This run uses the IHP SG13G2 PDK with a modified .lib file. The gates' delay, capacitance and power values were changed, so the results differ from those of the original IHP SG13G2. The other PDK files (.lef, .gds, wire RC) are unchanged.

--- src/rtl/pipeline_pkg.sv ---
// Shared pipeline types: control word layout, opcode constants and the
// hazard controller state encoding.
package pipeline_pkg;

    typedef struct packed {
        logic       wre;
        logic       wme;
        logic [1:0] wb_sel;
        logic [3:0] alu_op;
    } ctrl_word_t;

    localparam logic [3:0] OP_NOP = 4'b0000;
    localparam logic [3:0] OP_ADD = 4'b0001;
    localparam logic [3:0] OP_LDR = 4'b1001;
    localparam logic [3:0] OP_STR = 4'b1010;
    localparam logic [3:0] OP_BE  = 4'b0100;

    localparam logic [7:0] CTRL_NOP = 8'h00;

    typedef enum logic [1:0] {
        HZ_RUN   = 2'd0,
        HZ_STALL = 2'd1,
        HZ_FLUSH = 2'd2
    } hz_state_t;

endpackage

--- src/rtl/reg_scoreboard.sv ---
// Shift-register scoreboard of in-flight register writes (EX, MEM, WB) and
// the read-after-write compare against the sources of the decode instruction.
module reg_scoreboard
    import pipeline_pkg::*;
#(
    parameter int REG_ADDR_W = 4,
    parameter int SB_DEPTH   = 3
) (
    input  logic                  clk,
    input  logic                  rst_n,
    input  logic                  issue_wre_i,
    input  logic [REG_ADDR_W-1:0] issue_rd_i,
    input  logic                  id_valid_i,
    input  logic [REG_ADDR_W-1:0] id_rs1_i,
    input  logic [REG_ADDR_W-1:0] id_rs2_i,
    input  logic                  id_use_rs1_i,
    input  logic                  id_use_rs2_i,
    output logic                  hazard_o
);

    logic [SB_DEPTH-1:0]   valid_q;
    logic [SB_DEPTH-1:0]   valid_d;
    logic [REG_ADDR_W-1:0] rd_q [SB_DEPTH];
    logic [REG_ADDR_W-1:0] rd_d [SB_DEPTH];

    always_comb begin
        valid_d    = valid_q;
        rd_d       = rd_q;
        valid_d[0] = issue_wre_i;
        rd_d[0]    = issue_rd_i;
        for (int k = 1; k < SB_DEPTH; k++) begin
            valid_d[k] = valid_q[k-1];
            rd_d[k]    = rd_q[k-1];
        end
    end

    always_ff @(posedge clk or negedge rst_n) begin
        if (!rst_n) begin
            valid_q <= '0;
        end else begin
            valid_q <= valid_d;
        end
    end

    // Register addresses need no reset: they are qualified by valid_q.
    always_ff @(posedge clk) begin
        rd_q <= rd_d;
    end

    // The WB entry is still compared because the register file is written
    // on the edge that ends WB.
    always_comb begin
        hazard_o = 1'b0;
        for (int k = 0; k < SB_DEPTH; k++) begin
            if (valid_q[k] && ((id_use_rs1_i && (rd_q[k] == id_rs1_i)) ||
                               (id_use_rs2_i && (rd_q[k] == id_rs2_i)))) begin
                hazard_o = 1'b1;
            end
        end
        hazard_o = hazard_o & id_valid_i;
    end

endmodule

--- src/rtl/hazard_stall_controller.sv ---
// Decode-stage hazard/stall controller: RAW stalls from the scoreboard, IF/ID
// flush after taken branches, bubble insertion and saturating perf counters.
module hazard_stall_controller
    import pipeline_pkg::*;
#(
    parameter int REG_ADDR_W   = 4,
    parameter int SB_DEPTH     = 3,
    parameter int FLUSH_CYCLES = 2,
    parameter int PERF_W       = 16
) (
    input  logic                  clk,
    input  logic                  rst_n,
    input  logic                  id_valid,
    input  logic [REG_ADDR_W-1:0] id_rs1,
    input  logic [REG_ADDR_W-1:0] id_rs2,
    input  logic                  id_use_rs1,
    input  logic                  id_use_rs2,
    input  logic [REG_ADDR_W-1:0] id_rd,
    input  logic [7:0]            control_signals_in,
    input  logic                  ex_branch_taken,
    output logic [7:0]            control_signals_out,
    output logic                  stall_if,
    output logic                  flush_if_id,
    output logic                  bubble,
    output logic [PERF_W-1:0]     stall_count,
    output logic [PERF_W-1:0]     flush_count
);

    localparam int CNT_W = (FLUSH_CYCLES > 1) ? $clog2(FLUSH_CYCLES) : 1;

    function automatic logic [PERF_W-1:0] sat_inc(input logic [PERF_W-1:0] v);
        return (&v) ? v : v + PERF_W'(1);
    endfunction

    hz_state_t         state_q, state_d;
    logic [CNT_W-1:0]  fcnt_q, fcnt_d;
    logic [PERF_W-1:0] stall_cnt_q, stall_cnt_d;
    logic [PERF_W-1:0] flush_cnt_q, flush_cnt_d;
    logic              hazard;
    logic              branch;
    logic              issue_wre;
    ctrl_word_t        ctrl_in;

    assign ctrl_in   = ctrl_word_t'(control_signals_in);
    // A branch pulse seen while reset is held must not show up as a flush.
    assign branch    = ex_branch_taken & rst_n;
    assign issue_wre = ctrl_in.wre & id_valid & ~bubble;

    reg_scoreboard #(
        .REG_ADDR_W (REG_ADDR_W),
        .SB_DEPTH   (SB_DEPTH)
    ) u_sb (
        .clk          (clk),
        .rst_n        (rst_n),
        .issue_wre_i  (issue_wre),
        .issue_rd_i   (id_rd),
        .id_valid_i   (id_valid),
        .id_rs1_i     (id_rs1),
        .id_rs2_i     (id_rs2),
        .id_use_rs1_i (id_use_rs1),
        .id_use_rs2_i (id_use_rs2),
        .hazard_o     (hazard)
    );

    always_comb begin
        state_d     = state_q;
        fcnt_d      = fcnt_q;
        stall_if    = 1'b0;
        flush_if_id = 1'b0;
        bubble      = ~id_valid;
        case (state_q)
            HZ_FLUSH: begin
                flush_if_id = 1'b1;
                bubble      = 1'b1;
                // fcnt_q holds the FLUSH cycles still owed, including this one.
                if (fcnt_q <= CNT_W'(1)) begin
                    state_d = HZ_RUN;
                end else begin
                    fcnt_d = fcnt_q - CNT_W'(1);
                end
            end
            default: begin
                stall_if = hazard;
                bubble   = hazard | ~id_valid;
                state_d  = hazard ? HZ_STALL : HZ_RUN;
            end
        endcase
        if (branch) begin
            stall_if    = 1'b0;
            flush_if_id = 1'b1;
            bubble      = 1'b1;
            fcnt_d      = CNT_W'(FLUSH_CYCLES - 1);
            state_d     = (FLUSH_CYCLES > 1) ? HZ_FLUSH : HZ_RUN;
        end
    end

    always_comb begin
        stall_cnt_d = stall_if    ? sat_inc(stall_cnt_q) : stall_cnt_q;
        flush_cnt_d = flush_if_id ? sat_inc(flush_cnt_q) : flush_cnt_q;
    end

    always_ff @(posedge clk or negedge rst_n) begin
        if (!rst_n) begin
            state_q     <= HZ_RUN;
            fcnt_q      <= '0;
            stall_cnt_q <= '0;
            flush_cnt_q <= '0;
        end else begin
            state_q     <= state_d;
            fcnt_q      <= fcnt_d;
            stall_cnt_q <= stall_cnt_d;
            flush_cnt_q <= flush_cnt_d;
        end
    end

    assign control_signals_out = bubble ? CTRL_NOP : control_signals_in;
    assign stall_count         = stall_cnt_q;
    assign flush_count         = flush_cnt_q;

endmodule

--- config.mk ---
export PLATFORM = ihp-sg13g2
export DESIGN_NAME = hazard_stall_controller
export DESIGN_NICKNAME = d
export VERILOG_FILES = /design/src/rtl/pipeline_pkg.sv /design/src/rtl/reg_scoreboard.sv /design/src/rtl/hazard_stall_controller.sv
export SDC_FILE = /design/constraint.sdc
export NUM_CORES = 1
export LEC_CHECK = 0
export ABC_AREA = 1
export BUFFER_PORTS_ARGS = -buffer_cell sg13g2_buf_4
export CORE_ASPECT_RATIO = 0.9
export CORE_MARGIN = 22
export CORE_UTILIZATION = 55
export CTS_CLUSTER_SIZE = 4
export DETAILED_ROUTE_END_ITERATION = 7
export HOLD_SLACK_MARGIN = 0.05
export LIB_FILES = /design/modified/sg13g2_stdcell_typ_1p20V_25C.lib
export PLACE_DENSITY_LB_ADDON = 0.2
export SYNTH_ARGS = -nofsm -noshare
export SYNTH_HDL_FRONTEND = slang
export SYNTH_SLANG_ARGS = --single-unit
--- constraint.sdc ---
create_clock -name clk -period 2 [get_ports clk]
set_clock_uncertainty 0.1 [all_clocks]
set_input_delay 0.4 -clock clk [delete_from_list [all_inputs] [get_ports clk]]
set_output_delay 0.4 -clock clk [all_outputs]
set_load 0.02 [all_outputs]
--- ihp-sg13g2_excerpts/config.mk ---
# Some lines of ihp-sg13g2/config.mk
# A value set with ?= is a default, which the design's own settings replace.
export DONT_USE_CELLS += \
sg13g2_lgcp_1 \
sg13g2_sighold \
sg13g2_slgcp_1 \
sg13g2_dfrbp_2
export MIN_ROUTING_LAYER    ?= Metal2
export MAX_ROUTING_LAYER    ?= Metal5
--- ihp-sg13g2_excerpts/tech.lef ---
# Some lines of ihp-sg13g2/lef/sg13g2_tech.lef
LAYER Metal1
  TYPE ROUTING ;
  DIRECTION HORIZONTAL ;
  PITCH 0.42 ;
  WIDTH 0.16 ;
END Metal1
LAYER Metal2
  TYPE ROUTING ;
  DIRECTION VERTICAL ;
  PITCH 0.48 ;
  WIDTH 0.20 ;
END Metal2
LAYER Metal3
  TYPE ROUTING ;
  DIRECTION HORIZONTAL ;
  PITCH 0.42 ;
  WIDTH 0.20 ;
END Metal3
LAYER Metal4
  TYPE ROUTING ;
  DIRECTION VERTICAL ;
  PITCH 0.48 ;
  WIDTH 0.20 ;
END Metal4
LAYER Metal5
  TYPE ROUTING ;
  DIRECTION HORIZONTAL ;
  PITCH 0.42 ;
  WIDTH 0.20 ;
END Metal5
# Some lines of ihp-sg13g2/lef/sg13g2_stdcell.lef
SITE CoreSite
  CLASS CORE ;
  SIZE 0.48 BY 3.78 ;
END CoreSite
--- ihp-sg13g2_excerpts/setRC.tcl ---
# Some lines of ihp-sg13g2/setRC.tcl
# Resistance in kohm and capacitance in pF, per um of wire. Final timing uses extracted values instead.
set_layer_rc -layer Metal2 -resistance 2.53519E-03 -capacitance 1.69121E-04
set_layer_rc -layer Metal3 -resistance 1.54329E-03 -capacitance 1.82832E-04
set_layer_rc -layer Metal4 -resistance 6.31424E-04 -capacitance 1.66454E-04
set_layer_rc -layer Metal5 -resistance 6.84051E-04 -capacitance 8.57431E-05
set_wire_rc -signal -resistance 2.07259E-03 -capacitance 1.73072E-04
set_wire_rc -clock -resistance 2.48603E-03 -capacitance 1.44812E-04
--- ihp-sg13g2_excerpts/modified/cells.lib ---
/* Modified .lib (not the original IHP SG13G2 values) */
/* An excerpt, not the whole library; the values are the modified ones that the flow read. It holds,
   for a selection of cell families, the type with the most instances after synthesis of the first
   run. It also covers part of the worst setup path after synthesis of the first run. Delay tables
   are given for some arcs of that path, cut to the rows and columns near its slews and loads. Where
   several tables fit an arc's edges, the slowest sets its delay; tables that set no delay on this
   path are left out. The other tables are samples, cut to their first index points. Other cells,
   attributes and tables are omitted. */
/* /design/modified/sg13g2_stdcell_typ_1p20V_25C.lib (modified) */
library (sg13g2_stdcell_typ_1p20V_25C) {
  delay_model : table_lookup;
  capacitive_load_unit (1,pf);
  leakage_power_unit : "1pW";
  time_unit : "1ns";
  voltage_unit : "1V";
  input_threshold_pct_fall : 50;
  input_threshold_pct_rise : 50;
  nom_voltage : 1.2;
  output_threshold_pct_fall : 50;
  output_threshold_pct_rise : 50;
  slew_lower_threshold_pct_fall : 20;
  slew_lower_threshold_pct_rise : 20;
  slew_upper_threshold_pct_fall : 80;
  slew_upper_threshold_pct_rise : 80;
  power_lut_template (POWER_7x7ds1) {
    variable_1 : input_transition_time;
    variable_2 : total_output_net_capacitance;
  }
  lu_table_template (TIMING_DELAY_7x7ds1) {
    variable_1 : input_net_transition;
    variable_2 : total_output_net_capacitance;
  }
  power_lut_template (passive_POWER_7x1ds1) {
    variable_1 : input_transition_time;
  }
  cell (sg13g2_a21oi_1) {
    area : 9.072;
    cell_leakage_power : 171.716;
    pin (Y) {
      direction : "output";
      function : "!((A1*A2)+B1)";
      timing () {
        related_pin : "B1";
        timing_sense : negative_unate;
        timing_type : combinational;
        when : "(A1 * !A2)";
        cell_rise (TIMING_DELAY_7x7ds1) {
          index_1 ("0.0186, 0.0966");
          index_2 ("0.001, 0.0234");
          values ( \
            "0.0323038, 0.129854", \
            "0.0521762, 0.155577" \
          );
        }
      }
    }
    pin (A1) {
      direction : "input";
      capacitance : 0.00217002;
      rise_capacitance : 0.00214986;
      fall_capacitance : 0.00219018;
    }
    pin (A2) {
      direction : "input";
      capacitance : 0.00219563;
      rise_capacitance : 0.00222899;
      fall_capacitance : 0.00216228;
    }
    pin (B1) {
      direction : "input";
      capacitance : 0.00207237;
      rise_capacitance : 0.00212314;
      fall_capacitance : 0.00202161;
    }
  }
  cell (sg13g2_and2_1) {
    area : 9.072;
    pin (X) {
      direction : "output";
      function : "(A*B)";
      timing () {
        related_pin : "B";
        timing_sense : positive_unate;
        timing_type : combinational;
        cell_fall (TIMING_DELAY_7x7ds1) {
          index_1 ("0.0186, 0.0966");
          index_2 ("0.001, 0.0234");
          values ( \
            "0.0731193, 0.140378", \
            "0.115865, 0.18447" \
          );
        }
      }
    }
    pin (A) {
      direction : "input";
      capacitance : 0.00233916;
      rise_capacitance : 0.00234082;
      fall_capacitance : 0.00233748;
    }
    pin (B) {
      direction : "input";
      capacitance : 0.00233323;
      rise_capacitance : 0.00238234;
      fall_capacitance : 0.00228412;
    }
  }
  cell (sg13g2_and3_1) {
    area : 12.7008;
    cell_leakage_power : 281.591;
    pin (X) {
      direction : "output";
      function : "(A*B*C)";
    }
    pin (A) {
      direction : "input";
      capacitance : 0.00233286;
      rise_capacitance : 0.00232631;
      fall_capacitance : 0.0023394;
    }
    pin (B) {
      direction : "input";
      capacitance : 0.00231326;
      rise_capacitance : 0.00235201;
      fall_capacitance : 0.00227451;
    }
    pin (C) {
      direction : "input";
      capacitance : 0.00232068;
      rise_capacitance : 0.00237048;
      fall_capacitance : 0.00227088;
    }
  }
  cell (sg13g2_buf_1) {
    area : 7.2576;
    pin (X) {
      direction : "output";
      function : "A";
      timing () {
        related_pin : "A";
        timing_sense : positive_unate;
        timing_type : combinational;
        cell_rise (TIMING_DELAY_7x7ds1) {
          index_1 ("0.0186, 0.0966");
          index_2 ("0.001, 0.0234");
          values ( \
            "0.0417488, 0.0968646", \
            "0.0696984, 0.125352" \
          );
        }
      }
    }
    pin (A) {
      direction : "input";
      capacitance : 0.00167491;
      rise_capacitance : 0.00169662;
      fall_capacitance : 0.0016532;
    }
  }
  cell (sg13g2_buf_8) {
    area : 23.5872;
    cell_leakage_power : 872.789;
    pin (X) {
      direction : "output";
      function : "A";
    }
    pin (A) {
      direction : "input";
      capacitance : 0.00633868;
      rise_capacitance : 0.00644455;
      fall_capacitance : 0.00623281;
    }
  }
  cell (sg13g2_dfrbpq_1) {
    area : 48.9888;
    cell_leakage_power : 770.879;
    pin (Q) {
      direction : "output";
      function : "IQ";
      timing () {
        related_pin : "CLK";
        timing_sense : non_unate;
        timing_type : rising_edge;
        cell_rise (TIMING_DELAY_7x7ds1) {
          index_1 ("0.0186, 0.0966");
          index_2 ("0.001, 0.0234");
          values ( \
            "0.139118, 0.197185", \
            "0.172556, 0.231135" \
          );
        }
      }
    }
    pin (CLK) {
      direction : "input";
      capacitance : 0.00254811;
      rise_capacitance : 0.0027318;
      fall_capacitance : 0.00233379;
      internal_power () {
        rise_power (passive_POWER_7x1ds1) {
          index_1 ("0.0186, 0.0966");
          values ( \
            "0.0130352, 0.0125794" \
          );
        }
      }
    }
    pin (D) {
      direction : "input";
      capacitance : 0.00130605;
      rise_capacitance : 0.00129677;
      fall_capacitance : 0.00131534;
    }
    pin (RESET_B) {
      direction : "input";
      capacitance : 0.00467973;
      rise_capacitance : 0.00468886;
      fall_capacitance : 0.00467211;
    }
    ff (IQ,IQN) {
      clear : "RESET_B'";
      clocked_on : "CLK";
      next_state : "D";
    }
  }
  cell (sg13g2_inv_1) {
    area : 5.4432;
    cell_leakage_power : 128.527;
    pin (Y) {
      direction : "output";
      function : "!(A)";
      timing () {
        related_pin : "A";
        timing_sense : negative_unate;
        timing_type : combinational;
        cell_fall (TIMING_DELAY_7x7ds1) {
          index_1 ("0.0966, 0.174, 0.3294");
          index_2 ("0.0234, 0.039");
          values ( \
            "0.082495, 0.108837", \
            "0.106326, 0.13732", \
            "0.141988, 0.181971" \
          );
        }
      }
    }
    pin (A) {
      direction : "input";
      capacitance : 0.00206456;
      rise_capacitance : 0.00210182;
      fall_capacitance : 0.00202731;
    }
  }
  cell (sg13g2_nand2_1) {
    area : 7.2576;
    cell_leakage_power : 134.868;
    pin (Y) {
      direction : "output";
      function : "!(A*B)";
    }
    pin (A) {
      direction : "input";
      capacitance : 0.00265506;
      rise_capacitance : 0.00269343;
      fall_capacitance : 0.00261668;
    }
    pin (B) {
      direction : "input";
      capacitance : 0.00273987;
      rise_capacitance : 0.00284835;
      fall_capacitance : 0.00263138;
    }
  }
  cell (sg13g2_nand3_1) {
    area : 9.072;
    pin (Y) {
      direction : "output";
      function : "!(A*B*C)";
      timing () {
        related_pin : "C";
        timing_sense : negative_unate;
        timing_type : combinational;
        cell_fall (TIMING_DELAY_7x7ds1) {
          index_1 ("0.0186, 0.0966");
          index_2 ("0.001, 0.0234");
          values ( \
            "0.0565796, 0.190588", \
            "0.082064, 0.221525" \
          );
        }
      }
    }
    pin (A) {
      direction : "input";
      capacitance : 0.00264939;
      rise_capacitance : 0.00268248;
      fall_capacitance : 0.0026163;
    }
    pin (B) {
      direction : "input";
      capacitance : 0.00276873;
      rise_capacitance : 0.00286572;
      fall_capacitance : 0.00267174;
    }
    pin (C) {
      direction : "input";
      capacitance : 0.00274084;
      rise_capacitance : 0.00285223;
      fall_capacitance : 0.00262944;
    }
  }
  cell (sg13g2_nor2_1) {
    area : 7.2576;
    cell_leakage_power : 142.628;
    pin (Y) {
      direction : "output";
      function : "!(A+B)";
      timing () {
        related_pin : "B";
        timing_sense : negative_unate;
        timing_type : combinational;
        cell_rise (TIMING_DELAY_7x7ds1) {
          index_1 ("0.0186, 0.0966");
          index_2 ("0.001, 0.0234");
          values ( \
            "0.0241017, 0.114161", \
            "0.0396564, 0.138168" \
          );
        }
      }
      internal_power () {
        related_pin : "B";
        rise_power (POWER_7x7ds1) {
          index_1 ("0.0186, 0.0966, 0.174");
          index_2 ("0.001, 0.0234");
          values ( \
            "0.00281261, 0.00333868", \
            "0.00270757, 0.00301975", \
            "0.0029016, 0.0029919" \
          );
        }
      }
    }
    pin (A) {
      direction : "input";
      capacitance : 0.00243254;
      rise_capacitance : 0.00240974;
      fall_capacitance : 0.00245534;
    }
    pin (B) {
      direction : "input";
      capacitance : 0.00233525;
      rise_capacitance : 0.00239422;
      fall_capacitance : 0.00227627;
    }
  }
  cell (sg13g2_o21ai_1) {
    area : 9.072;
    cell_leakage_power : 217.821;
    pin (Y) {
      direction : "output";
      function : "!((A1+A2)*B1)";
      timing () {
        related_pin : "A1";
        timing_sense : negative_unate;
        timing_type : combinational;
        cell_rise (TIMING_DELAY_7x7ds1) {
          index_1 ("0.0186, 0.0966");
          index_2 ("0.001, 0.0234, 0.039");
          values ( \
            "0.0748625, 0.250462, 0.370702", \
            "0.10679, 0.286756, 0.407313" \
          );
        }
      }
    }
    pin (A1) {
      direction : "input";
      capacitance : 0.00313554;
      rise_capacitance : 0.00322169;
      fall_capacitance : 0.0030494;
    }
    pin (A2) {
      direction : "input";
      capacitance : 0.00310676;
      rise_capacitance : 0.00328061;
      fall_capacitance : 0.0029329;
    }
    pin (B1) {
      direction : "input";
      capacitance : 0.00298496;
      rise_capacitance : 0.00306865;
      fall_capacitance : 0.00290127;
    }
  }
  cell (sg13g2_tiehi) {
    area : 7.2576;
    cell_leakage_power : 52.8402;
    pin (L_HI) {
      direction : "output";
      function : "1";
    }
  }
  cell (sg13g2_xnor2_1) {
    area : 14.5152;
    cell_leakage_power : 317.47;
    pin (Y) {
      direction : "output";
      function : "!(A^B)";
      timing () {
        related_pin : "A";
        timing_sense : non_unate;
        timing_type : combinational;
        cell_rise (TIMING_DELAY_7x7ds1) {
          index_1 ("0.0186, 0.0966, 0.174");
          index_2 ("0.001, 0.0234, 0.039");
          values ( \
            "0.0391652, 0.134219, 0.19897", \
            "0.0589952, 0.15738, 0.222393", \
            "0.071314, 0.177384, 0.242959" \
          );
        }
      }
      internal_power () {
        related_pin : "B";
        rise_power (POWER_7x7ds1) {
          index_1 ("0.0186, 0.0966, 0.174");
          index_2 ("0.001, 0.0234");
          values ( \
            "0.00922741, 0.00918906", \
            "0.00883627, 0.00901914", \
            "0.00884274, 0.00903531" \
          );
        }
      }
    }
    pin (A) {
      direction : "input";
      capacitance : 0.00489096;
      rise_capacitance : 0.00491983;
      fall_capacitance : 0.00486208;
    }
    pin (B) {
      direction : "input";
      capacitance : 0.00442683;
      rise_capacitance : 0.00444536;
      fall_capacitance : 0.0044083;
    }
  }
}
# results with the modified .lib
# Yosys cells after proc, flatten, opt, wreduce, memory -nomap -nowiden
# Index checks and enable logic that the tools add are counted.
[op_classes]
addsub = 2
multipliers = 0
div_mod_pow = 0
n_lt_le_gt_ge = 0
eq_ne = 7
n_shift = 0
muxes = 13
bitwise_logic = 9
n_reduce_logical = 16
[ops]
columns = ["op", "n"]
rows = [
  ["$add 16x1->16 const B", 2],
  ["$reduce_and 16->1", 2],
  ["$eq 4x4->1", 6],
  ["$mux 1", 11],
  ["$logic_and 1x1->1", 9],
  ["$mux 8", 1],
  ["$and 1x1->1", 4],
  ["$not 1->1", 4],
  ["$reduce_and 2->1", 2],
  ["$logic_or 1x1->1", 3],
  ["$eq 2x2->1 const B", 1],
  ["$mux 2", 1],
  ["$or 1x1->1", 1],
]
[word_totals]
regBits = 49
latchBits = 0
mem_bits_rw = 0
romBits = 0
input_bits = 26
output_inout_bits = 43
wordCells = 54
n_memories = 0

# Logic depth before layout (Yosys ltp)
# Gate-level depths: netlist of the first run.
[logic_depth]
word_depth = 13
mapped_depth = 12
mapped_depth_nobuf = 12

# By module
# From an unflattened synthesis of the first run, not the netlist that was laid out.
[unflattened]
hier_cells = 351
area_unflattened_um2 = 5205.4
[modules_own_cells]
columns = ["mod", "instances", "cells_per_inst", "area_each_um2", "seq_area_each_um2"]
rows = [
  ["hazard_stall_controller", 1, 254, 3732.2, 1665.6],
  ["reg_scoreboard", 1, 97, 1473.2, 734.8],
]

# Worst setup path before layout of the first run
# OpenSTA, ideal clock, no wires.
[synth_path]
path_kind = "in2out"
startpoint = "input rst_n"
endpoint = "output control_signals_out[7]"
t_arrival_ns = 1.059
t_required_ns = 1.500
slack_ns = 0.441
stages = 8
cell_sequence = "and2_1 a21oi_1 inv_1 nor2_1 nand3_1 buf_1 nor2b_1 buf_1"
[synth_between]
elab_chain_len = 3
[synth_rtl]
columns = ["element", "line", "source"]
rows = [
  ["start: declaration", "hazard_stall_controller.sv:12", "input logic rst_n,"],
  ["$and 1x1->1", "hazard_stall_controller.sv:46", "assign branch = ex_branch_taken & rst_n;"],
  ["$mux 1", "hazard_stall_controller.sv:88", "if (branch) begin"],
  ["net bubble", "hazard_stall_controller.sv:24", "output logic bubble,"],
  ["$mux 8", "hazard_stall_controller.sv:116", "assign control_signals_out = bubble ? CTRL_NOP : control_signals_in;"],
  ["end: declaration", "hazard_stall_controller.sv:21", "output logic [7:0] control_signals_out,"],
]
# The timed path passes the listed nets, and every way through them passes these cells.

# Worst setup path after layout of the first run
[layout_path]
startpoint = "input rst_n"
endpoint = "output control_signals_out[0]"
[layout_between]
elab_chain_len = 3
[layout_rtl]
columns = ["element", "line", "source"]
rows = [
  ["$and 1x1->1", "hazard_stall_controller.sv:46", ""],
  ["net branch", "hazard_stall_controller.sv:40", "logic branch;"],
  ["$mux 1", "hazard_stall_controller.sv:88", ""],
  ["$mux 8", "hazard_stall_controller.sv:116", ""],
]
# The timed path passes the listed nets, and every way through them passes these cells.

# The excerpt's cells in the synthesized netlist of the first run
[synth_cells_by_type]
columns = ["cell_type", "n", "total_area_um2"]
rows = [
  ["dfrbpq_1", 49, 2400.5],
  ["inv_1", 45, 244.9],
  ["nor2_1", 44, 319.3],
  ["xnor2_1", 25, 362.9],
  ["a21oi_1", 24, 217.7],
  ["nand2_1", 8, 58.1],
  ["o21ai_1", 3, 27.2],
  ["buf_8", 2, 47.2],
  ["buf_1", 2, 14.5],
  ["and3_1", 1, 12.7],
  ["and2_1", 1, 9.1],
  ["nand3_1", 1, 9.1],
  ["tiehi", 1, 7.3],
  ["other types (15)", 99, 1113.9],
  ["total", 305, 4844.3],
]

# Worst setup path after synthesis of the first run, arc by arc
# OpenSTA, ideal clock, no wires.
[synth_path_start]
path_kind = "in2out"
input_arrival_ns = 0.4000
[synth_arcs]
columns = ["cell_type", "pins", "edge_in_out", "in_slew_ns", "load_pF", "cell_delay_ns"]
rows = [
  ["and2_1", "B->X", "fall->fall", 0.0000, 0.0033, 0.0699],
  ["a21oi_1", "B1->Y", "fall->rise", 0.0258, 0.0135, 0.0887],
  ["inv_1", "A->Y", "rise->fall", 0.1004, 0.0346, 0.1028],
  ["nor2_1", "B->Y", "fall->rise", 0.0838, 0.0050, 0.0543],
  ["nand3_1", "C->Y", "rise->fall", 0.0482, 0.0016, 0.0702],
  ["buf_1", "A->X", "fall->fall", 0.0424, 0.0382, 0.1273],
  ["nor2b_1", "A->Y", "fall->rise", 0.1042, 0.0030, 0.0494],
  ["buf_1", "A->X", "rise->rise", 0.0409, 0.0200, 0.0966],
]
[synth_path_end]
t_arrival_ns = 1.0591
t_required_ns = 1.5000
slack_ns = 0.4409

# results with the modified .lib
==> impl_metrics.py, run 1 <==
metrics = {
    "synthesis": {
        "yosysWarnings": 1,
        "synth_top_area_cell": "dfrbpq_1",
        "synth_top_area_frac": 0.496,
        "ys.flop_type": "dfrbpq_1",
        "ys_seq_area_frac": 0.496,
        "synth.area.top_cells": "dfrbpq_1 (50%), xnor2_1 (7.5%), nor2_1 (6.6%), inv_1 (5.1%), nor2_2 (4.5%)",
        "synth_cells": 305,
        "synth_area_sq_um": 4840,
        "synth-seq-cells": 49,
        "synth_most_common_cell": "dfrbpq_1",
        "synth_common_cells": "dfrbpq_1 (49), inv_1 (45), nor2_1 (44)",
        "synth_cell_types": 28,
        "syn_area_per_cell_sq_um": 15.9,
    },
    "timing": {
        "rsz0062_at_grt": "false",
        "worstMarginPinSlew_ns": 0.234,
        "report.final.slew_viol_count": 0,
        "layout_setup_ws_ns": 0.324,
        "setup_violations": 0,
        "min_period_ns": 1.68,
        "setup_tns_ns": 0,
        "period_share": 0.838,
        "slew_headroom": 0.907,
        "finalHoldViolCount": 0,
        "fanout_violations": 0,
        "max_freq_mhz": 597,
    },
    "grt": {
        "antenna_found_initial": 0,
        "overflow": 0,
        "track_usage": 0.0660,
        "grt_max_degree": 9,
        "grt_first_pass_wirelength_mm": 13.7,
        "grt_pass1_vias": 2133,
    },
    "place": {
        "place.port_buffers": 68,
        "hpwl_mm": 7.19,
        "globalplace.congestion": 0.574,
        "dpl_worst_slack_ns": 0.296,
    },
    "route": {
        "ant_nets": 0,
        "metal2Wirelength_mm": 4.72,
        "vias_per_cell": 5.27,
        "drt_iter0_markers": 89,
        "wl_mm": 8.89,
        "wl_per_cell_microns": 21.9,
        "dr_wl_metal3_mm": 4.06,
        "dr.pass1.iters": 4,
        "vias": 2146,
        "drc": 0,
        "wl_metal4_microns": 105,
    },
    "die": {
        "die_h_microns": 133,
        "coreArea_sq_um": 8550,
        "rows": 23,
        "die_w_microns": 143,
        "pin_count": 69,
        "die_area_sq_um": 19000,
        "start_util": 0.566,
        "tap_cells": 0,
    },
    "clocking": {
        "post_cts.repair.setup_buffers": 0,
        "cts_resized": 0,
        "cts_max_level": 3,
        "clk_latency_ns": 0.18,
        "cts.sinks": 49,
        "cts_inserted_buffers": 9,
        "hold_buffers": 0,
        "cts.reportedPaths.clkPinSlew_ns": 0.04,
        "clockBufferDepth": 2,
        "cts_tree": "built",
        "cts-root-buf": "buf_4",
    },
    "final_layout": {
        "antenna_cells": 0,
        "area_growth_pct": 27.0,
        "drive_above_1_share": 0.295,
        "fin_nets": 428,
        "utilization": 0.719,
    },
    "critical_path": {
        "arrival_ns": 1.18,
        "critPathRequiredTime_ns": 1.50,
        "end_kind": "output port",
        "critPathKind": "input pin to output port",
        "setup.worst_path.start_class": "input pin",
        "path_max_fanout": 8,
    },
    "worst_hold_path": {
        "hp-class": "register to register",
    },
    "run_status": {
        "status": "completed",
    },
    "flow_run": {
        "cap_violations": 0,
    },
    "power_and_ir_drop": {
        "power.leakage_nw": 220,
        "powerDensity_nw_per_um2": 575,
        "peakVddDrop_uv": 4200,
    },
}
[cell families (layout without fill, tap and decap cells)]
| group | Yosys count | in the layout | synth area share |
|---|---|---|---|
| compound gates | 34 | 34 | 0.0678 |
| xor+xnor | 36 | 36 | 0.108 |
| flops | 49 | 49 | 0.496 |
| buf+inv | 54 | 145 | 0.0727 |
| simple gates | 131 | 131 | 0.255 |
| other cells | 1 | 12 | 0.00150 |
[layer usage]
metal   track usage  vias up  share of wire
Metal1            -     1191              -
Metal2        0.160      934           0.53
Metal3        0.110       19           0.46
Metal4     0.000247        2          0.012
Metal5            0        -         0.0011
[metrics by stage]
stage	cell area (sq um)	power [mW]	hold WS (ns)	instances
after floorplan	4920	2.62	0.0677	316
final	6150	3.54	0.0807	407
after detailed placement	5920	3.07	0.0726	391
after global placement	5920	3.03	0.0695	391
after global routing	6150	3.69	0.0868	407
after CTS	6150	3.58	0.0823	407
[state kept, by name (all words and copies together), names as in the netlist]
signal / count
flush_count: 16
stall_count: 16
u_sb.rd_d: 8
u_sb.rd_q: 4
u_sb.valid_q: 3
state_q: 2
[cell usage in the layout, fill, tap and decap left out, types with 6 or more instances in the layout]
cell | netlist | routed
a21oi_1 | 24 | 24
buf_1 | 2 | 13
buf_4 | 1 | 84
dfrbpq_1 | 49 | 49
inv_1 | 45 | 45
nand2_1 | 8 | 8
nor2_1 | 44 | 44
nor2_2 | 20 | 20
nor2b_1 | 16 | 16
nor3_1 | 22 | 22
nor4_2 | 6 | 6
tiehi | 1 | 12
xnor2_1 | 25 | 25
xor2_1 | 11 | 11
[area by class of cell]
type,count,area (sq um)
multi-input combinational,201,2080
fill,415,2400
tie,12,87.1
inverter,48,267
clock buffer,16,232
timing repair buffer,81,1080
sequential,49,2400
[worst max-delay path, cell delays in order]
cell     delay (ns)
buf_4          0.05
and2_1         0.09
a21oi_1        0.11
inv_1          0.09
nor2_1         0.06
nand3_1        0.11
buf_1          0.12
nor2b_1        0.05
buf_4          0.09
[power breakdown]
part	switching [mW]	total (mW)	internal, mW
Sequential	0.149	2.09	1.94
Clock	0.204	0.504	0.300
Combinational	0.434	0.945	0.511
Total	0.787	3.54	2.75
[final timing paths]
kind                                          endpoint                       start  cells after the start  slack, ns
max reg2reg                 stall_count[9]$_DFFE_PN0P_  stall_count[0]$_DFFE_PN0P_                     12       0.47
max in group asynchronous  flush_count[15]$_DFFE_PN0P_                       rst_n                      5       0.82
min                          u_sb.valid_q[1]$_DFF_PN0_   u_sb.valid_q[0]$_DFF_PN0_                      0       0.08
max                             control_signals_out[0]                       rst_n                      9       0.32
min reg2reg                  u_sb.valid_q[1]$_DFF_PN0_   u_sb.valid_q[0]$_DFF_PN0_                      0       0.08
min in group asynchronous   stall_count[5]$_DFFE_PN0P_                       rst_n                      2       0.46
Note: power is estimated with default switching activity, not from simulation.
==> run 2: changes to the inputs <==
--- a/config.mk
+++ b/config.mk
@@ -9,7 +9,7 @@
 export BUFFER_PORTS_ARGS = -buffer_cell sg13g2_buf_4
 export CORE_ASPECT_RATIO = 0.9
 export CORE_MARGIN = 22
-export CORE_UTILIZATION = 55
+export CORE_UTILIZATION = 54
 export CTS_CLUSTER_SIZE = 4
 export DETAILED_ROUTE_END_ITERATION = 7
 export HOLD_SLACK_MARGIN = 0.05
==> constraint.sdc (replaced) <==
create_clock -name clk -period 1.63 [get_ports clk]
set_clock_uncertainty 0.1 [all_clocks]
set_input_delay 0.326 -clock clk [delete_from_list [all_inputs] [get_ports clk]]
set_output_delay 0.326 -clock clk [all_outputs]
set_load 0.02 [all_outputs]
# results with the modified .lib
==> run 2 against run 1 <==
Worst setup slack worse by 0.18 ns. Register-to-register slack worse by 0.32 ns. Largest power group unchanged. Cell area is 0.27% higher. Via count is 2.2% higher. Non-clock buffer count is 2 higher. First-iteration DRC count is 13% lower.
==> impl_metrics.py, run 2 (synthesized netlist as in run 1, its figures left out) <==
metrics = {
    "critical_path": {
        "setup.worst_path.start_class": "register",
        "slowest_delay_ns": 0.21,
        "cp_num_cells": 12,
        "critPathMostFrequentCell": "nor4_2",
        "worst_r2r_path_depth": 12,
        "critPathRequiredTime_ns": 1.61,
        "rr_endpoint": "stall_count[0]$_DFFE_PN0P_",
        "crit_chain": "nand2_2 -> nor4_2 -> inv_2 -> nor4_2 -> inv_2 -> nor4_2 -> nand2_2 -> nor4_2 -> buf_1 -> buf_1 -> nor3_1 -> nor2_1",
        "arrival_ns": 1.46,
        "critPathKind": "register to register",
        "crit_path_end": "stall_count[0]$_DFFE_PN0P_",
        "ff2ff_setup_slack_ns": 0.15,
        "end_kind": "register",
        "crit_slowest_cell": "dfrbpq_1",
        "path_max_fanout": 7,
        "r2r_start": "stall_count[1]$_DFFE_PN0P_",
        "startpoint": "stall_count[1]$_DFFE_PN0P_",
        "crit_family": "simple AND/OR/NAND/NOR gates",
        "path_buf_inv": 4,
    },
    "worst_hold_path": {
        "hp-class": "register to register",
        "min_delay_path_depth": 0,
        "hold_start": "u_sb.valid_q[0]$_DFF_PN0_",
    },
    "clocking": {
        "cts-root-buf": "buf_4",
        "cts_max_level": 3,
        "clockBufferDepth": 2,
        "cts_inserted_buffers": 9,
        "cts.sinks": 49,
        "hold_buffers": 0,
        "cts.reportedPaths.clkPinSlew_ns": 0.04,
        "clk_latency_ns": 0.18,
        "cts_tree": "built",
    },
    "timing": {
        "fanout_violations": 0,
        "setup_tns_ns": 0,
        "finalHoldViolCount": 0,
        "worstMarginPinSlew_ns": 0.172,
        "setup_violations": 0,
        "rsz0062_at_grt": "false",
        "period_share": 0.908,
        "max_freq_mhz": 675,
        "report.final.slew_viol_count": 0,
        "slew_headroom": 0.931,
        "min_period_ns": 1.48,
    },
    "final_layout": {
        "fin_area_sq_um": 6170,
        "final_cell_mix": "buf_4 (84), dfrbpq_1 (49), inv_1 (45)",
        "drive_above_1_share": 0.296,
        "mostFrequentLayoutCell": "buf_4",
        "fin_nets": 430,
        "antenna_cells": 0,
        "area_growth_pct": 27.3,
        "nFillCells": 402,
    },
    "place": {
        "hpwl_mm": 7.27,
        "placed_area_sq_um": 5930,
        "globalplace.congestion": 0.589,
        "place.port_buffers": 68,
    },
    "die": {
        "die_h_microns": 134,
        "coreArea_sq_um": 8640,
        "die_w_microns": 144,
        "rows": 23,
        "tap_cells": 0,
        "pin_count": 69,
        "die_area_sq_um": 19300,
        "start_util": 0.561,
    },
    "power_and_ir_drop": {
        "netSwitchingFraction": 0.226,
        "peakVddDrop_uv": 4860,
        "powerDensity_nw_per_um2": 708,
        "internal-power_mw": 3.38,
        "finalPower_mw": 4.37,
        "p_clk_frac": 0.143,
        "pwr-share-comb": 0.268,
        "power.leakage_nw": 229,
        "pwr-share-seq": 0.588,
        "p_sw_uw": 989,
    },
    "route": {
        "wl_mm": 9.03,
        "dr.pass1.iters": 4,
        "drt_iter0_markers": 77,
        "drc": 0,
        "vias": 2193,
        "wl_per_cell_microns": 22.1,
        "ant_nets": 0,
        "vias_per_cell": 5.36,
    },
    "grt": {
        "grt_max_degree": 9,
        "antenna_found_initial": 0,
        "grt_pass1_vias": 2260,
        "grt_first_pass_wirelength_mm": 14.1,
        "track_usage": 0.0674,
        "overflow": 0,
    },
    "flow_run": {
        "cap_violations": 0,
    },
    "run_status": {
        "status": "completed",
    },
}
==> run 2: cell type report <==
| cell class | instances | area, sq um | share of cell area |
|---|---|---|---|
| clock buffers | 16 | 232 | 0.0376 |
| repair buffers | 83 | 1100 | 0.178 |
| inverters | 48 | 267 | 0.0432 |
| tie cells | 12 | 87.1 | 0.0141 |
| flip-flops and latches | 49 | 2400 | 0.389 |
| multi-input cells | 201 | 2080 | 0.338 |
==> run 2: how the worst min path moves through the flow <==
| stage | endpoint | slack [ns] |
|---|---|---|
| after floorplan | u_sb.valid_q[1]$_DFF_PN0_ | 0.07 |
| after global placement | u_sb.valid_q[1]$_DFF_PN0_ | 0.07 |
| after detailed placement | u_sb.valid_q[1]$_DFF_PN0_ | 0.07 |
| after CTS | u_sb.valid_q[2]$_DFF_PN0_ | 0.08 |
| after global routing | u_sb.valid_q[1]$_DFF_PN0_ | 0.08 |
| final | u_sb.valid_q[1]$_DFF_PN0_ | 0.08 |
==> run 2: timing repair <==
action,in CTS,in global routing
setup buffers,0,0
endpoints found under the setup margin,0,1
resized for setup,0,1
==> run 2: power groups by stage <==
stage	Sequential, mW	Combinational [mW]	Clock, mW
global route	2.60	1.27	0.679
global placement	2.58	1.15	0
finish	2.57	1.17	0.626
CTS	2.57	1.19	0.636
floorplan	2.71	0.506	0
detailed placement	2.59	1.18	0
==> run 2: layer usage <==
metal	part of all wire	vias up	GRT usage	wire length (microns)
Metal5	0	-	0	0
Metal4	0.010	0	0	90
Metal3	0.46	20	0.111	4180
Metal2	0.53	974	0.164	4760
Metal1	-	1199	-	-
==> run 2: per-stage QoR <==
| step | hold WS, ns | std cells | setup WS (ns) | utilization |
|---|---|---|---|---|
| floorplan | 0.0677 | 316 | 0.219 | - |
| global placement | 0.0719 | 393 | 0.165 | 0.687 |
| detailed placement | 0.0703 | 393 | 0.109 | 0.687 |
| CTS | 0.0780 | 409 | 0.107 | 0.714 |
| global route | 0.0806 | 409 | 0.0300 | 0.714 |
| finish | 0.0800 | 409 | 0.149 | 0.714 |
==> run 3: changes to the inputs <==
--- a/config.mk
+++ b/config.mk
@@ -9,7 +9,7 @@
 export BUFFER_PORTS_ARGS = -buffer_cell sg13g2_buf_4
 export CORE_ASPECT_RATIO = 0.9
 export CORE_MARGIN = 22
-export CORE_UTILIZATION = 54
+export CORE_UTILIZATION = 34
 export CTS_CLUSTER_SIZE = 4
 export DETAILED_ROUTE_END_ITERATION = 7
 export HOLD_SLACK_MARGIN = 0.05
# results with the modified .lib
==> run 3 against run 2 <==
Routed wire length rose by 2.2%. Sequential power is essentially flat. Clock power barely moved. Non-clock buffer count increased by 2. Cell area grew 0.24%. Combinational power barely moved. Maximum frequency is 1.7% higher. First-iteration DRC count shrank 29%. Global-route usage shrank 1.6 points. Critical endpoint unchanged. Largest power group unchanged. Critical path depth unchanged.
==> impl_metrics.py, run 3 (synthesized netlist as in run 1, its figures left out) <==
metrics = {
    "route": {
        "wl_per_cell_microns": 22.5,
        "wl_mm": 9.23,
        "dr.pass1.iters": 4,
        "drc": 0,
        "highest_layer": "Metal4",
        "wl_metal4_microns": 38,
        "metal2Wirelength_mm": 4.69,
        "ant_nets": 0,
        "vias_per_cell": 5.21,
        "drt_iter0_markers": 55,
        "dr_wl_metal3_mm": 4.50,
        "vias": 2141,
    },
    "power_and_ir_drop": {
        "pwr-share-comb": 0.266,
        "netSwitchingFraction": 0.223,
        "peakVddDrop_uv": 9750,
        "p_sw_uw": 968,
        "power.leakage_nw": 511,
        "pwr-share-seq": 0.589,
        "powerDensity_nw_per_um2": 703,
        "internal-power_mw": 3.38,
        "p_clk_frac": 0.145,
    },
    "grt": {
        "overflow": 0,
        "grt_first_pass_wirelength_mm": 15.2,
        "track_usage": 0.0513,
        "grt_max_degree": 9,
        "grt_pass1_vias": 2333,
        "antenna_found_initial": 0,
    },
    "critical_path": {
        "arrival_ns": 1.43,
        "slowest_delay_ns": 0.21,
        "setup.worst_path.start_class": "register",
        "path_max_fanout": 7,
        "end_kind": "register",
        "critPathMostFrequentCell": "nor4_2",
        "crit_chain": "nand2_2 -> nor4_2 -> inv_2 -> nor4_2 -> inv_2 -> nor4_2 -> nand2_2 -> nor4_2 -> buf_1 -> buf_1 -> nor3_1 -> nor2_1",
        "critPathKind": "register to register",
        "critPathRequiredTime_ns": 1.60,
        "crit_family": "simple AND/OR/NAND/NOR gates",
        "path_buf_inv": 4,
        "crit_slowest_cell": "dfrbpq_1",
        "ff2ff_setup_slack_ns": 0.17,
    },
    "timing": {
        "fanout_violations": 0,
        "max_freq_mhz": 687,
        "setup_violations": 0,
        "slew_headroom": 0.922,
        "setup_tns_ns": 0,
        "min_period_ns": 1.46,
        "finalHoldViolCount": 0,
        "period_share": 0.893,
        "worstMarginPinSlew_ns": 0.196,
        "report.final.slew_viol_count": 0,
        "rsz0062_at_grt": "false",
    },
    "die": {
        "rows": 29,
        "pin_count": 69,
        "die_h_microns": 157,
        "coreArea_sq_um": 13700,
        "tap_cells": 0,
        "start_util": 0.353,
        "die_w_microns": 170,
        "die_area_sq_um": 26700,
    },
    "place": {
        "dp.cells": 395,
        "hpwl_mm": 7.50,
        "placed_area_sq_um": 5950,
        "place.port_buffers": 68,
        "globalplace.congestion": 0.558,
    },
    "clocking": {
        "cts-root-buf": "buf_4",
        "clockBufferDepth": 2,
        "cts_inserted_buffers": 9,
        "clk_latency_ns": 0.18,
        "cts.reportedPaths.clkPinSlew_ns": 0.04,
        "cts.sinks": 49,
        "post_cts.repair.setup_buffers": 0,
        "cts_tree": "built",
        "cts_resized": 0,
        "hold_buffers": 0,
        "cts_max_level": 3,
    },
    "final_layout": {
        "mostFrequentLayoutCell": "buf_4",
        "drive_above_1_share": 0.294,
        "final_cell_mix": "buf_4 (84), dfrbpq_1 (49), inv_1 (45)",
        "fin_cells": 411,
        "fin_area_sq_um": 6180,
        "antenna_cells": 0,
        "fin_nets": 432,
        "area_growth_pct": 27.6,
    },
    "run_status": {
        "status": "completed",
    },
    "worst_hold_path": {
        "hp-class": "register to register",
    },
    "flow_run": {
        "cap_violations": 0,
    },
}
==> run 3: changes by cell type in the layout (fill, tap and decap cells not counted), sizes merged <==
| cell | delta |
|---|---|
| buf | +2 |
==> run 3: worst paths after layout <==
| path | from | end | cells past startpoint |
|---|---|---|---|
| min reg2reg | u_sb.valid_q[1]$_DFF_PN0_ | u_sb.valid_q[2]$_DFF_PN0_ | 0 |
| min | u_sb.valid_q[1]$_DFF_PN0_ | u_sb.valid_q[2]$_DFF_PN0_ | 0 |
| max | stall_count[0]$_DFFE_PN0P_ | stall_count[0]$_DFFE_PN0P_ | 12 |
| max in group asynchronous | rst_n | stall_count[0]$_DFFE_PN0P_ | 3 |
| max reg2reg | stall_count[0]$_DFFE_PN0P_ | stall_count[0]$_DFFE_PN0P_ | 12 |
| min in group asynchronous | rst_n | stall_count[8]$_DFFE_PN0P_ | 2 |
==> run 3: per-stage QoR <==
step	hold slack [ns]	util	total power, mW	worst slack [ns]
after detailed placement	0.0694	0.433	3.77	0.174
after global routing	0.0860	0.450	4.58	0.0292
after floorplan	0.0677	-	3.22	0.219
after global placement	0.0713	0.433	3.74	0.187
after CTS	0.0798	0.450	4.41	0.161
final	0.0789	0.450	4.35	0.175
==> run 3: power by group through the flow <==
stage | combinational, mW | clock (mW) | sequential, mW
3_5_place_dp | 1.18 | 0 | 2.59
4_1_cts | 1.19 | 0.656 | 2.57
5_1_grt | 1.28 | 0.701 | 2.60
2_1_floorplan | 0.506 | 0 | 2.71
3_3_place_gp | 1.16 | 0 | 2.58
6_report | 1.16 | 0.629 | 2.56
==> run 3: area by class of cell <==
type | count | area [sq um]
Fill cell | 831 | 7550
Clock buffer | 16 | 232
Multi-Input combinational cell | 201 | 2080
Timing Repair Buffer | 85 | 1110
Tie cell | 12 | 87.1
Inverter | 48 | 267
Sequential cell | 49 | 2400
==> run 3: metal layers <==
layer / vias up / GRT usage
Metal5: - / 0
Metal2: 925 / 0.124
Metal3: 14 / 0.0861
Metal1: 1202 / -
Metal4: 0 / 0
